File: src/rtl/target_entry_parser_if.sv
// Keyboard-entry bus: character stream in, committed targets and echo writes out.
interface target_entry_parser_if;
  localparam int unsigned CHAR_W = 8;
  localparam int unsigned COORD_W = 32;

  logic               char_valid;
  logic [CHAR_W-1:0]  char_in;
  logic [COORD_W-1:0] targetx;
  logic [COORD_W-1:0] targety;
  logic               target_valid;
  logic               error;
  logic               echo_we;
  logic [CHAR_W-1:0]  echo_index;
  logic [CHAR_W-1:0]  echo_data;
  logic               line_active;

  modport master (
    output char_valid, char_in,
    input  targetx, targety, target_valid, error,
    input  echo_we, echo_index, echo_data, line_active
  );

  modport slave (
    input  char_valid, char_in,
    output targetx, targety, target_valid, error,
    output echo_we, echo_index, echo_data, line_active
  );
endinterface

File: src/rtl/target_entry_parser.sv
// Parses a typed "XXXX,YYYY<Enter>" line into digit-nibble target coordinates.
// Optional backspace editing is enabled by defining TARGET_ENTRY_BACKSPACE_EN.
module target_entry_parser #(
  parameter logic [7:0] ECHO_BASE  = 8'd148,
  parameter logic [7:0] BLANK_CHAR = 8'h20
) (
  input logic                  clock,
  input logic                  reset,
  target_entry_parser_if.slave bus
);
  localparam int unsigned POS_W   = 4;
  localparam int unsigned DIG_W   = 4;
  localparam int unsigned CHAR_W  = 8;
  localparam int unsigned COORD_W = 32;
  localparam logic [CHAR_W-1:0] BS_CHAR = 8'h08;

  typedef enum logic [1:0] {S_X, S_SEP, S_Y, S_ENT} state_t;

  state_t                   state_q, state_d;
  logic [POS_W-1:0]         pos_q, pos_d;
  logic [3:0][DIG_W-1:0]    x_q, x_d, y_q, y_d;
  logic [COORD_W-1:0]       targetx_q, targetx_d, targety_q, targety_d;
  logic                     target_valid_q, target_valid_d;
  logic                     error_q, error_d;
  logic                     echo_we_q, echo_we_d;
  logic [CHAR_W-1:0]        echo_index_q, echo_index_d;
  logic [CHAR_W-1:0]        echo_data_q, echo_data_d;

  logic             is_digit, is_sep, is_enter, bs_hit;
  logic [DIG_W-1:0] digit;
  logic [POS_W-1:0] pos_m1;

  assign is_digit = (bus.char_in >= 8'h30) && (bus.char_in <= 8'h39);
  assign is_sep   = (bus.char_in == 8'h2C) || (bus.char_in == 8'h20);
  assign is_enter = (bus.char_in == 8'h0D) || (bus.char_in == 8'h0A);
  assign digit    = DIG_W'(bus.char_in - 8'h30);
  assign pos_m1   = pos_q - 4'd1;

`ifdef TARGET_ENTRY_BACKSPACE_EN
  assign bs_hit = (bus.char_in == BS_CHAR);
`else
  assign bs_hit = 1'b0;
`endif

  // Field state is a pure function of cursor position.
  function automatic state_t state_of(input logic [POS_W-1:0] p);
    if (p <= 4'd3)       return S_X;
    else if (p == 4'd4)  return S_SEP;
    else if (p <= 4'd8)  return S_Y;
    else                 return S_ENT;
  endfunction

  always_comb begin
    state_d        = state_q;
    pos_d          = pos_q;
    x_d            = x_q;
    y_d            = y_q;
    targetx_d      = targetx_q;
    targety_d      = targety_q;
    target_valid_d = 1'b0;
    error_d        = 1'b0;
    echo_we_d      = 1'b0;
    echo_index_d   = echo_index_q;
    echo_data_d    = echo_data_q;

    if (bus.char_valid) begin
      if (bs_hit) begin
        // Backspace at pos 0 is silently ignored.
        if (pos_q != '0) begin
          pos_d        = pos_m1;
          state_d      = state_of(pos_m1);
          echo_we_d    = 1'b1;
          echo_index_d = ECHO_BASE + CHAR_W'(pos_m1);
          echo_data_d  = BLANK_CHAR;
          if (pos_m1 <= 4'd3)
            x_d[2'(4'd3 - pos_m1)] = '0;
          else if (pos_m1 >= 4'd5 && pos_m1 <= 4'd8)
            y_d[2'(4'd8 - pos_m1)] = '0;
        end
      end else begin
        error_d = 1'b1;
        unique case (state_q)
          S_X: if (is_digit) begin
            error_d                = 1'b0;
            x_d[2'(4'd3 - pos_q)]  = digit;
            pos_d                  = pos_q + 4'd1;
            state_d                = (pos_q == 4'd3) ? S_SEP : S_X;
          end
          S_SEP: if (is_sep) begin
            error_d = 1'b0;
            pos_d   = 4'd5;
            state_d = S_Y;
          end
          S_Y: if (is_digit) begin
            error_d                = 1'b0;
            y_d[2'(4'd8 - pos_q)]  = digit;
            pos_d                  = pos_q + 4'd1;
            state_d                = (pos_q == 4'd8) ? S_ENT : S_Y;
          end
          S_ENT: if (is_enter) begin
            error_d        = 1'b0;
            targetx_d      = {4'h0, x_q[3], 4'h0, x_q[2], 4'h0, x_q[1], 4'h0, x_q[0]};
            targety_d      = {4'h0, y_q[3], 4'h0, y_q[2], 4'h0, y_q[1], 4'h0, y_q[0]};
            target_valid_d = 1'b1;
            x_d            = '0;
            y_d            = '0;
            pos_d          = '0;
            state_d        = S_X;
          end
          default: ;
        endcase

        // Accepted digits and separators echo at the pre-increment position.
        if (!error_d && state_q != S_ENT) begin
          echo_we_d    = 1'b1;
          echo_index_d = ECHO_BASE + CHAR_W'(pos_q);
          echo_data_d  = bus.char_in;
        end

        if (error_d) begin
          x_d     = '0;
          y_d     = '0;
          pos_d   = '0;
          state_d = S_X;
        end
      end
    end
  end

  always_ff @(posedge clock or posedge reset) begin
    if (reset) begin
      state_q        <= S_X;
      pos_q          <= '0;
      x_q            <= '0;
      y_q            <= '0;
      targetx_q      <= '0;
      targety_q      <= '0;
      target_valid_q <= 1'b0;
      error_q        <= 1'b0;
      echo_we_q      <= 1'b0;
      echo_index_q   <= '0;
      echo_data_q    <= '0;
    end else begin
      state_q        <= state_d;
      pos_q          <= pos_d;
      x_q            <= x_d;
      y_q            <= y_d;
      targetx_q      <= targetx_d;
      targety_q      <= targety_d;
      target_valid_q <= target_valid_d;
      error_q        <= error_d;
      echo_we_q      <= echo_we_d;
      echo_index_q   <= echo_index_d;
      echo_data_q    <= echo_data_d;
    end
  end

  assign bus.targetx      = targetx_q;
  assign bus.targety      = targety_q;
  assign bus.target_valid = target_valid_q;
  assign bus.error        = error_q;
  assign bus.echo_we      = echo_we_q;
  assign bus.echo_index   = echo_index_q;
  assign bus.echo_data    = echo_data_q;
  assign bus.line_active  = (pos_q != '0);
endmodule

File: src/flat_wrapper.sv
// flat-port wrapper written by rule: the top's interface ports become plain ports
module target_entry_parser_flat 
#(
  parameter logic [7:0] ECHO_BASE  = 8'd148,
  parameter logic [7:0] BLANK_CHAR = 8'h20
)
  (clock, reset, bus_char_valid, bus_char_in, bus_targetx, bus_targety, bus_target_valid, bus_error, bus_echo_we, bus_echo_index, bus_echo_data, bus_line_active);
  target_entry_parser_if bus_i ();
  input logic clock;
  input logic reset;
  input wire logic [$bits(bus_i.char_valid)-1:0] bus_char_valid;
  input wire logic [$bits(bus_i.char_in)-1:0] bus_char_in;
  output wire logic [$bits(bus_i.targetx)-1:0] bus_targetx;
  output wire logic [$bits(bus_i.targety)-1:0] bus_targety;
  output wire logic [$bits(bus_i.target_valid)-1:0] bus_target_valid;
  output wire logic [$bits(bus_i.error)-1:0] bus_error;
  output wire logic [$bits(bus_i.echo_we)-1:0] bus_echo_we;
  output wire logic [$bits(bus_i.echo_index)-1:0] bus_echo_index;
  output wire logic [$bits(bus_i.echo_data)-1:0] bus_echo_data;
  output wire logic [$bits(bus_i.line_active)-1:0] bus_line_active;
  assign bus_i.char_valid = bus_char_valid;
  assign bus_i.char_in = bus_char_in;
  assign bus_targetx = bus_i.targetx;
  assign bus_targety = bus_i.targety;
  assign bus_target_valid = bus_i.target_valid;
  assign bus_error = bus_i.error;
  assign bus_echo_we = bus_i.echo_we;
  assign bus_echo_index = bus_i.echo_index;
  assign bus_echo_data = bus_i.echo_data;
  assign bus_line_active = bus_i.line_active;
  target_entry_parser #(.ECHO_BASE(ECHO_BASE), .BLANK_CHAR(BLANK_CHAR)) u_core (.clock(clock), .reset(reset), .bus(bus_i));
endmodule
File: config.mk
export PLATFORM = asap7
export DESIGN_NAME = target_entry_parser_flat
export DESIGN_NICKNAME = d
export VERILOG_FILES = /design/src/rtl/target_entry_parser_if.sv /design/src/rtl/target_entry_parser.sv /design/src/flat_wrapper.sv
export SDC_FILE = /design/constraint.sdc
export NUM_CORES = 1
export LEC_CHECK = 0
export BUFFER_PORTS_ARGS = -buffer_cell BUFx2_ASAP7_75t_R
export CAP_MARGIN = 20
export CORE_MARGIN = 2.5
export CORE_UTILIZATION = 60
export CORNER = BC
export CTS_CLUSTER_SIZE = 40
export DETAILED_ROUTE_END_ITERATION = 10
export PLACE_DENSITY = 0.87
export SLEW_MARGIN = 20
export SYNTH_ARGS = -nofsm -noshare
export SYNTH_HDL_FRONTEND = slang
export SYNTH_SLANG_ARGS = --single-unit
File: constraint.sdc
# times in ps, capacitances in fF
create_clock -name clock -period 505 [get_ports clock]
set_input_delay 25.25 -clock clock [delete_from_list [all_inputs] [get_ports clock]]
set_output_delay 25.25 -clock clock [all_outputs]
set_load 1 [all_outputs]
== Yosys cells after proc, flatten, opt, wreduce, memory -nomap -nowiden ==
Cells that the tools add are included.

* Bits in registers: 89
* Latch bits: 0
* Bits in writable memories: 0
* Memory bits (read-only): 0
* Bits of input ports: 11
* Output and inout bits: 84
* Logic and storage cells: 98
* Memories: 0

* $add $sub $neg: 5
* Multiply operators: 0
* Divide/modulo/power cells: 0
* Order comparisons: 6
* Equal/unequal tests: 15
* Shift-type cells: 0
* Mux-type cells: 37
* Bitwise logic cells: 0
* Reduce and logical (&&, ||, !) cells: 18

{| class="wikitable"
|+ Operators with widths
! kind !! count
|-
| 16-bit two-way mux || 5
|-
| 16-bit case mux with 2 select lines || 2
|-
| 16-bit bitwise mux || 2
|-
| 4-bit two-way mux || 6
|-
| 4-bit demux with 2-bit select || 2
|-
| 8-bit by 4-bit equality test with 1-bit output (second input constant) || 2
|-
| 8-bit by 6-bit equality test with 1-bit output (second input constant) || 2
|-
| 3-bit by 1-bit != test with 1-bit output (second input constant) || 5
|-
| 1-bit two-way mux || 12
|-
| 4-bit case mux with 3 select lines || 1
|-
| 4-bit AND reduction || 3
|-
| 2-bit two-way mux || 5
|-
| 8-bit by 4-bit adder with 8-bit output (first input constant) || 1
|-
| 8-bit by 6-bit greater-or-equal comparator with 1-bit output (second input constant) || 1
|-
| 8-bit by 6-bit less-or-equal comparator with 1-bit output (second input constant) || 1
|-
| 2-bit case mux with 4 select lines || 1
|-
| 2-bit by 3-bit < comparator with 1-bit output (second input constant) || 2
|-
| 3-bit nonzero test || 2
|-
| 5-bit AND reduction || 1
|-
| 4-bit by 1-bit adder with 4-bit output (second input constant) || 1
|-
| 2-bit equality test (second input constant) || 2
|-
| 4-bit by 2-bit equality test with 1-bit output (second input constant) || 1
|-
| 4-bit equality test (second input constant) || 1
|-
| 2-bit by 1-bit greater-or-equal comparator with 1-bit output (second input constant) || 2
|-
| 14 further kinds || 18
|}

== Longest topological paths before layout ==
Gate-level depths: netlist of the first run.

* Word-level depth: 9
* Mapped depth: 8
* Mapped depth without buffers: 5

== Worst setup path before layout of the first run ==
OpenSTA, ideal clock, no wires.

* Kind: register -> register
* Start point: reg u_core.state_q[0]
* End point: reg u_core.targetx_q[0] (netlist: u_core.bus.targetx[0])
* Setup time: 14.7 ps
* Arrival time: 184.3 ps
* Required time: 490.3 ps
* Slack: 306.1 ps
* Stages on the path, launching flop included: 8
* Cells stage by stage: DFFASRHQNx1 -> NOR2x1 -> AND2x2 -> OA211x2 -> BUFx3 -> BUFx2 -> NAND2x1 -> OA21x2

* Word-level cells in the longest chain between the ends: 2

{| class="wikitable"
|+ RTL lines
! element !! RTL line !! RTL
|-
| from (decl) || target_entry_parser.sv:19 || <nowiki>state_t state_q, state_d;</nowiki>
|-
| from (signal assigned) || target_entry_parser.sv:144 || <nowiki>state_q <= state_d;</nowiki>
|-
| 2-bit equality test || target_entry_parser.sv:82 || <nowiki>unique case (state_q)</nowiki>
|-
| 3-bit AND reduction (no source line) || - ||
|-
| to (signal assigned) || target_entry_parser.sv:148 || <nowiki>targetx_q <= targetx_d;</nowiki>
|-
| to (decl) || target_entry_parser.sv:22 || <nowiki>logic [COORD_W-1:0] targetx_q, targetx_d, targety_q, targety_d;</nowiki>
|}

No other way between the ends.
A chain may end at the register's enable or synchronous reset.

== Worst setup path after layout of the first run ==
* Start point: reg u_core.state_q[0]
* End point: reg u_core.targety_q[9] (netlist: u_core.bus.targety[9])

* Word-level cells in the longest chain between the ends: 2

{| class="wikitable"
|+ RTL lines
! element !! RTL line !! RTL
|-
| 2-bit equality test || target_entry_parser.sv:82 ||
|-
| 3-bit AND reduction (no source line) || - ||
|-
| to (signal assigned) || target_entry_parser.sv:149 || <nowiki>targety_q <= targety_d;</nowiki>
|-
| to (decl) || target_entry_parser.sv:22 ||
|}

No other way between the ends.

==> metrics, run 1 <==
R2R depth=5; Root Driver=BUFx2; leakage power=33.8 nW; post_cts resized=0; Net count, final=593; IO Pins=95; Final min period=around 300 ps; Worst-Margin Slew=238 ps; wl on M2=around 380 µm; initial cell density of the core=63.1%; Crit. End Element=register; Synth Warn #=1; Reg-to-Reg End=u_core.bus.targety[9]; row cnt=36; CTS max path bufs=2; Max VDD drop=0.00201 V; unrepaired setup endpoints after global routing=no; # Post-CTS Setup Buffers=0; count of cell types in the netlist=29; Slew HR=25.7%; worst-path maximum fanout=65; Final Max Slew Viols=0; total gr overflow=0; Routed WL=1220 µm; most frequent cells in the layout=INVx1 (98), DFFASRHQNx1 (88), TIEHIx1 (88); Clock Skew=about 4.2 ps; port buffer count=between 60 and 70; router iterations before antenna repair=4; M3 WL=593 µm; synthesis-to-finish area growth=15.5%; Post-DP HPWL=933 µm; M4 wire length=about 210 µm; antenna cells=0; post-synthesis compound-gate area fraction=roughly a fifth; Placer Congestion=approximately 0.57; Post-DRT Antenna Nets=0; die width=approximately 15 µm; final worst path period share=about three fifths; die area=around 230 µm²; Syn Inst Count=439; vias=4,140; post-synthesis adder-cell area fraction=0%; Final Instance Area=between 70 and 80 µm²; vias in the first global route=3,799; worst reg2reg startpoint=u_core.state_q[0]; worst path arrival time=342 ps; setup_tns=0 ps; share of post-route cells with drive strength above 1=between 20% and 30%; Core Area=~100 µm²; H-tree depth=3; critical path required time=541 ps; CP Launch Type=register; Seq/Total Area, Yosys=53.8%; largest family of logic cells by synthesized area=compound AO/OA/AOI/OAI gates; reg-to-reg slack, setup=around 200 ps; Mapped Area=approximately 62 µm²; P per Cell Area=between 5000 and 6000 nW/µm²; Crit Path Class=reg -> reg; DR WL/cell=between 1.5 and 2 µm; Worst Hold Class=in -> async; xor/xnor cell area share of the yosys netlist=0.518%; Clock Latency Late Sink=49 ps; number of buffers created by CTS=9; area of placed instances=69.8 µm²; Hold Vio Cnt, Final=3; fill count=534; GRT Total Usage=6.40%; Avg Inst Size Synth=0.141 µm²; CTS tree=built; # DRC=0; synthesized flop and latch total=88; worst setup path startpoint=u_core.state_q[0]; first-pass GRT wire length=1930 µm; clk sinks=88; Max-Cap Viols=0; Max Clock Freq=3260 MHz; Hold Slack=-3.29 ps; post-synthesis simple-gate area fraction=13.0%; DR iter-0 viols=roughly 140; status=complete, but fails checks; CP Capture Point=u_core.bus.targety[9]; Final setup violation count=0; Die H=roughly 15 µm; commonest non-fill, non-tap cell in the layout=INVx1; Vias per Instance=6.28; largest net degree at the start of global routing=66; Worst-path clk slew=31 ps; violated checks=negative hold slack
## state kept, by name (all words and copies together), names as in the netlist
register and flops:
u_core.pos_q 4, u_core.state_q 2, u_core.bus.error 1, u_core.bus.targetx 16
u_core.y_q 16, u_core.bus.echo_data 8, u_core.bus.echo_we 1, u_core.bus.targety 16
u_core.bus.target_valid 1, u_core.x_q 16, u_core.bus.echo_index 7
## synthesized netlist by cell type
cell type	n	share of area (%)
TIEHIx1	1	0.071
NAND3x1	2	0.52
OA211x2	5	0.94
NAND2x1	43	6.1
AND3x1	4	0.56
AO21x1	9	1.3
AND5x1	1	0.19
TIELOx1	1	0.071
OR2x2	5	0.71
BUFx3	1	0.14
OAI21x1	7	1.3
INVx1	99	7.0
OA21x2	46	7.6
DFFASRHQNx1	88	54
BUFx2	52	6.1
XOR2x2	2	0.52
AND4x1	9	1.5
AO22x1	4	0.85
AOI221x1	1	0.33
AOI21x1	1	0.19
OAI22x1	4	0.94
AO221x1	3	0.71
OR4x1	3	0.49
OA22x2	1	0.24
NOR2x1	4	0.56
AND2x2	14	2.0
OR3x1	3	0.42
BUFx6f	1	0.24
AO32x1	25	4.7
## cell families after synthesis
kind of cell / Yosys count
and+or+nand+nor: 88
DFF: 88
buffers and inverters: 153
other: 2
xor gates and xnor gates: 2
AOI/OAI and AO/OA: 106
## what timing repair did
action	4_1_cts	5_1_grt
setup endpoints to repair	0	0
hold endpoints to repair	11	0
hold buffers	5	0
## worst min path at each step
stage / depth (start not counted) / endpoint / slack, ps
floorplan: 1 / u_core.y_q[4] / 27
global placement: 1 / u_core.bus.echo_data[5] / 38
detailed placement: 1 / u_core.bus.echo_data[5] / 37
CTS: 2 / u_core.bus.targetx[16] / 4
global route: 2 / u_core.bus.targetx[24] / 2
finish: 2 / u_core.bus.targetx[24] / -3
## stage by stage
stage	power, W	instances	setup WS, ps	utilization [%]
CTS	0.000366	659	212	72.9
global placement	0.000230	638	226	71.1
detailed placement	0.000230	638	217	71.1
floorplan	0.000222	558	306	-
global route	0.000379	659	192	72.9
finish	0.000367	659	199	72.9
## report_power, final
part	internal, W	leakage, nW	switching (W)
sequential	0.000165	9.08	0.00000545
clock	0.0000496	0.984	0.0000906
combinational	0.0000222	23.7	0.0000339
## final cells by class
| cell class | instances | area [µm²] | share of cell area [%] |
|---|---|---|---|
| Inverter | 99 | 4.34 | 6.07 |
| Tie cell | 121 | 5.29 | 7.39 |
| Clock buffer | 12 | 1.08 | 1.51 |
| Multi-Input combinational cell | 196 | 20.2 | 28.2 |
| Sequential cell | 88 | 33.4 | 46.6 |
| Timing Repair Buffer | 67 | 4.90 | 6.84 |
| Tap cell | 72 | 2.10 | 2.93 |
| Clock inverter | 4 | 0.335 | 0.468 |
## critical path, stage by stage (launching register included)
cell and delay [ps]:
DFFASRHQNx1 77, NOR2x1 25, AND2x2 19, OA211x2 80
NAND2x1 31, OA21x2 20
## metal layers
layer | up-vias | part of all wire (%) | GRT usage, %
M2 | 2204 | 31 | 13.2
M4 | 59 | 17 | 4.09
M1 | 1544 | - | -
M7 | - | 0 | 0
M5 | 0 | 3.0 | 1.60
M3 | 333 | 49 | 12.5
M6 | 0 | 0 | 0
Note: power is estimated with default switching activity, not from simulation.
==> run 2: changes to the inputs <==
--- a/config.mk
+++ b/config.mk
@@ -8,11 +8,11 @@
 export BUFFER_PORTS_ARGS = -buffer_cell BUFx2_ASAP7_75t_R
 export CAP_MARGIN = 20
 export CORE_MARGIN = 2.5
-export CORE_UTILIZATION = 60
+export CORE_UTILIZATION = 51
 export CORNER = BC
 export CTS_CLUSTER_SIZE = 40
 export DETAILED_ROUTE_END_ITERATION = 10
-export PLACE_DENSITY = 0.87
+export PLACE_DENSITY = 0.79
 export SLEW_MARGIN = 20
 export SYNTH_ARGS = -nofsm -noshare
 export SYNTH_HDL_FRONTEND = slang
==> constraint.sdc (replaced) <==
# times in ps, capacitances in fF
create_clock -name clock -period 271 [get_ports clock]
set_input_delay 13.55 -clock clock [delete_from_list [all_inputs] [get_ports clock]]
set_output_delay 13.55 -clock clock [all_outputs]
set_load 1 [all_outputs]
==> metrics, run 2 (synthesized netlist as in run 1, its figures left out) <==
Max Clock Freq=4060 MHz (+24%); Final Max Slew Viols=0 (unchanged); critical path required time=305 ps (-236 ps); CTS tree=built; Crit Path Class=reg -> reg; Placer Congestion=0.565 (-1.2%); worst path arrival time=280 ps (-62 ps); Vias per Instance=6.22 (-1.0%); vias in the first global route=3,872 (+1.9%); leakage power=35.6 nW (+5.3%); router iterations before antenna repair=4 (unchanged); IO Pins=95 (unchanged); Final min period=246 ps (-60.2 ps); Worst-Margin Slew=121 ps (-117 ps); Max-Cap Viols=0 (unchanged); Root Driver=BUFx4; Finished Layout Cells=683 (+3.6%); switching pwr=0.000235 W (+81%); DR WL/cell=1.85 µm (about the same); Die H=16.0 µm (+5.7%); status=completed; # DRC=0 (unchanged); row cnt=40 (+11%); Clock Latency Late Sink=48 ps (about the same); final worst path period share=90.8% (+30 points); clock power share=40.5% (+2.3 points); Final setup violation count=0 (unchanged); Worst Hold Class=in -> async; GRT Total Usage=5.87% (-0.53 points); DR iter-0 viols=138 (-2.1%); vias=4,246 (+2.6%); DP Cell Count=653 (+2.4%); Int Pwr=0.000483 W (+100%); commonest non-fill, non-tap cell in the layout=INVx1; Slew HR=62.3% (+37 points); total gr overflow=0 (unchanged); largest net degree at the start of global routing=60 (-9.1%); P per Cell Area=9770 nW/µm² (+91%); Routed WL=1260 µm (+3.7%); Hold Slack=3.64 ps (+6.93 ps); antenna cells=0 (unchanged); worst-path maximum fanout=19 (-71%); unrepaired setup endpoints after global routing=no; Combinational Power Share=15.1% (-0.2 points); clk sinks=88 (unchanged); Hold Vio Cnt, Final=0 (-3); fill count=649 (+22%); Net count, final=609 (+2.7%); synthesis-to-finish area growth=18.6%; Sw Share=32.7% (-2.7 points); first-pass GRT wire length=1990 µm (+2.8%); CTS max path bufs=2 (unchanged); Post-DP HPWL=953 µm (+2.1%); setup_tns=0 ps (unchanged); Final WS setup=24.9 ps (-174 ps); Clock Skew=2.92 ps (-1.27 ps); # Post-CTS Setup Buffers=0 (unchanged); port buffer count=61 (unchanged); Worst-path clk slew=19 ps (-12 ps); Crit. End Element=register; initial cell density of the core=52.4% (-11 points); Max VDD drop=0.00468 V (+130%); die width=16.0 µm (+5.7%); CP Launch Type=register; Post-DRT Antenna Nets=0 (unchanged); Core Area=118 µm² (+21%); number of buffers created by CTS=9 (unchanged); dpl ws=29.5 ps (-187 ps); share of post-route cells with drive strength above 1=28.7% (+1.9 points); most frequent cells in the layout=INVx1 (98), DFFASRHQNx1 (88), TIEHIx1 (88); sequential share of power=44.4% (-2.1 points); H-tree depth=3 (unchanged); die area=257 µm² (+12%)
-- run 2: changes by cell type in the layout (fill, tap and decap cells not counted) --
cell / before / now
BUFx2: 76 / 78
BUFx3: 1 / 5
BUFx4: 0 / 9
BUFx6f: 0 / 3
INVx3: 2 / 1
INVx5: 1 / 0
-- run 2: cell type report --
class / count / area, µm² / share of cell area [%]
Clock buffer: 14 / 1.49 / 2.02
Timing Repair Buffer: 83 / 6.34 / 8.63
Tie cell: 121 / 5.29 / 7.20
Multi-Input combinational cell: 196 / 20.2 / 27.5
Inverter: 99 / 4.34 / 5.91
Sequential cell: 88 / 33.4 / 45.4
Tap cell: 80 / 2.33 / 3.17
Clock inverter: 2 / 0.160 / 0.218
-- run 2: metal layers --
layer / vias up / wire length, µm / GRT usage, %
M4: 67 / 191 / 3.41
M7: - / 0 / 0
M6: 0 / 0 / 0
M1: 1576 / - / -
M5: 3 / 49 / 1.88
M2: 2245 / 423 / 12.1
M3: 355 / 596 / 11.4
-- run 2: final timing paths --
kind	endpoint	depth (start not counted)	start	slack (ps)
min	u_core.bus.targety[27]	4	reset	4
max reg2reg	u_core.y_q[2]	5	u_core.state_q[0]	25
min in group clock	u_core.x_q[5]	2	bus_char_valid	6
min reg2reg	u_core.bus.echo_data[5]	1	u_core.bus.echo_data[5]	38
max	u_core.y_q[2]	5	u_core.state_q[0]	25
max in group asynchronous	u_core.bus.echo_data[6]	5	reset	182
-- run 2: repair_timing --
item	in CTS	in global routing
hold buffers	12	2
gates resized for setup	0	0
setup endpoints to repair	0	0
endpoints found under the hold margin	44	2
-- run 2: worst max-delay path, stage by stage, from the launching register on --
cell	delay (ps)
DFFASRHQNx1	57
OR4x1	35
OR2x2	22
AOI21x1	42
AOI221x1	55
OAI22x1	18
-- run 2: stage by stage --
stage	utilization [%]	power, W	instance area (µm²)
detailed placement	59.8	0.000431	70.8
CTS	62.0	0.000720	73.4
global route	62.1	0.000743	73.5
global placement	59.8	0.000429	70.8
finish	62.1	0.000718	73.5
floorplan	-	0.000413	67.2
-- run 2: power groups by stage --
stage	registers (W)	logic (W)	clock network [W]
after floorplan	0.000326	0.0000865	0
after global placement	0.000327	0.000102	0
after detailed placement	0.000327	0.000103	0
after CTS	0.000319	0.000107	0.000293
after global routing	0.000319	0.000117	0.000307
final	0.000319	0.000109	0.000291
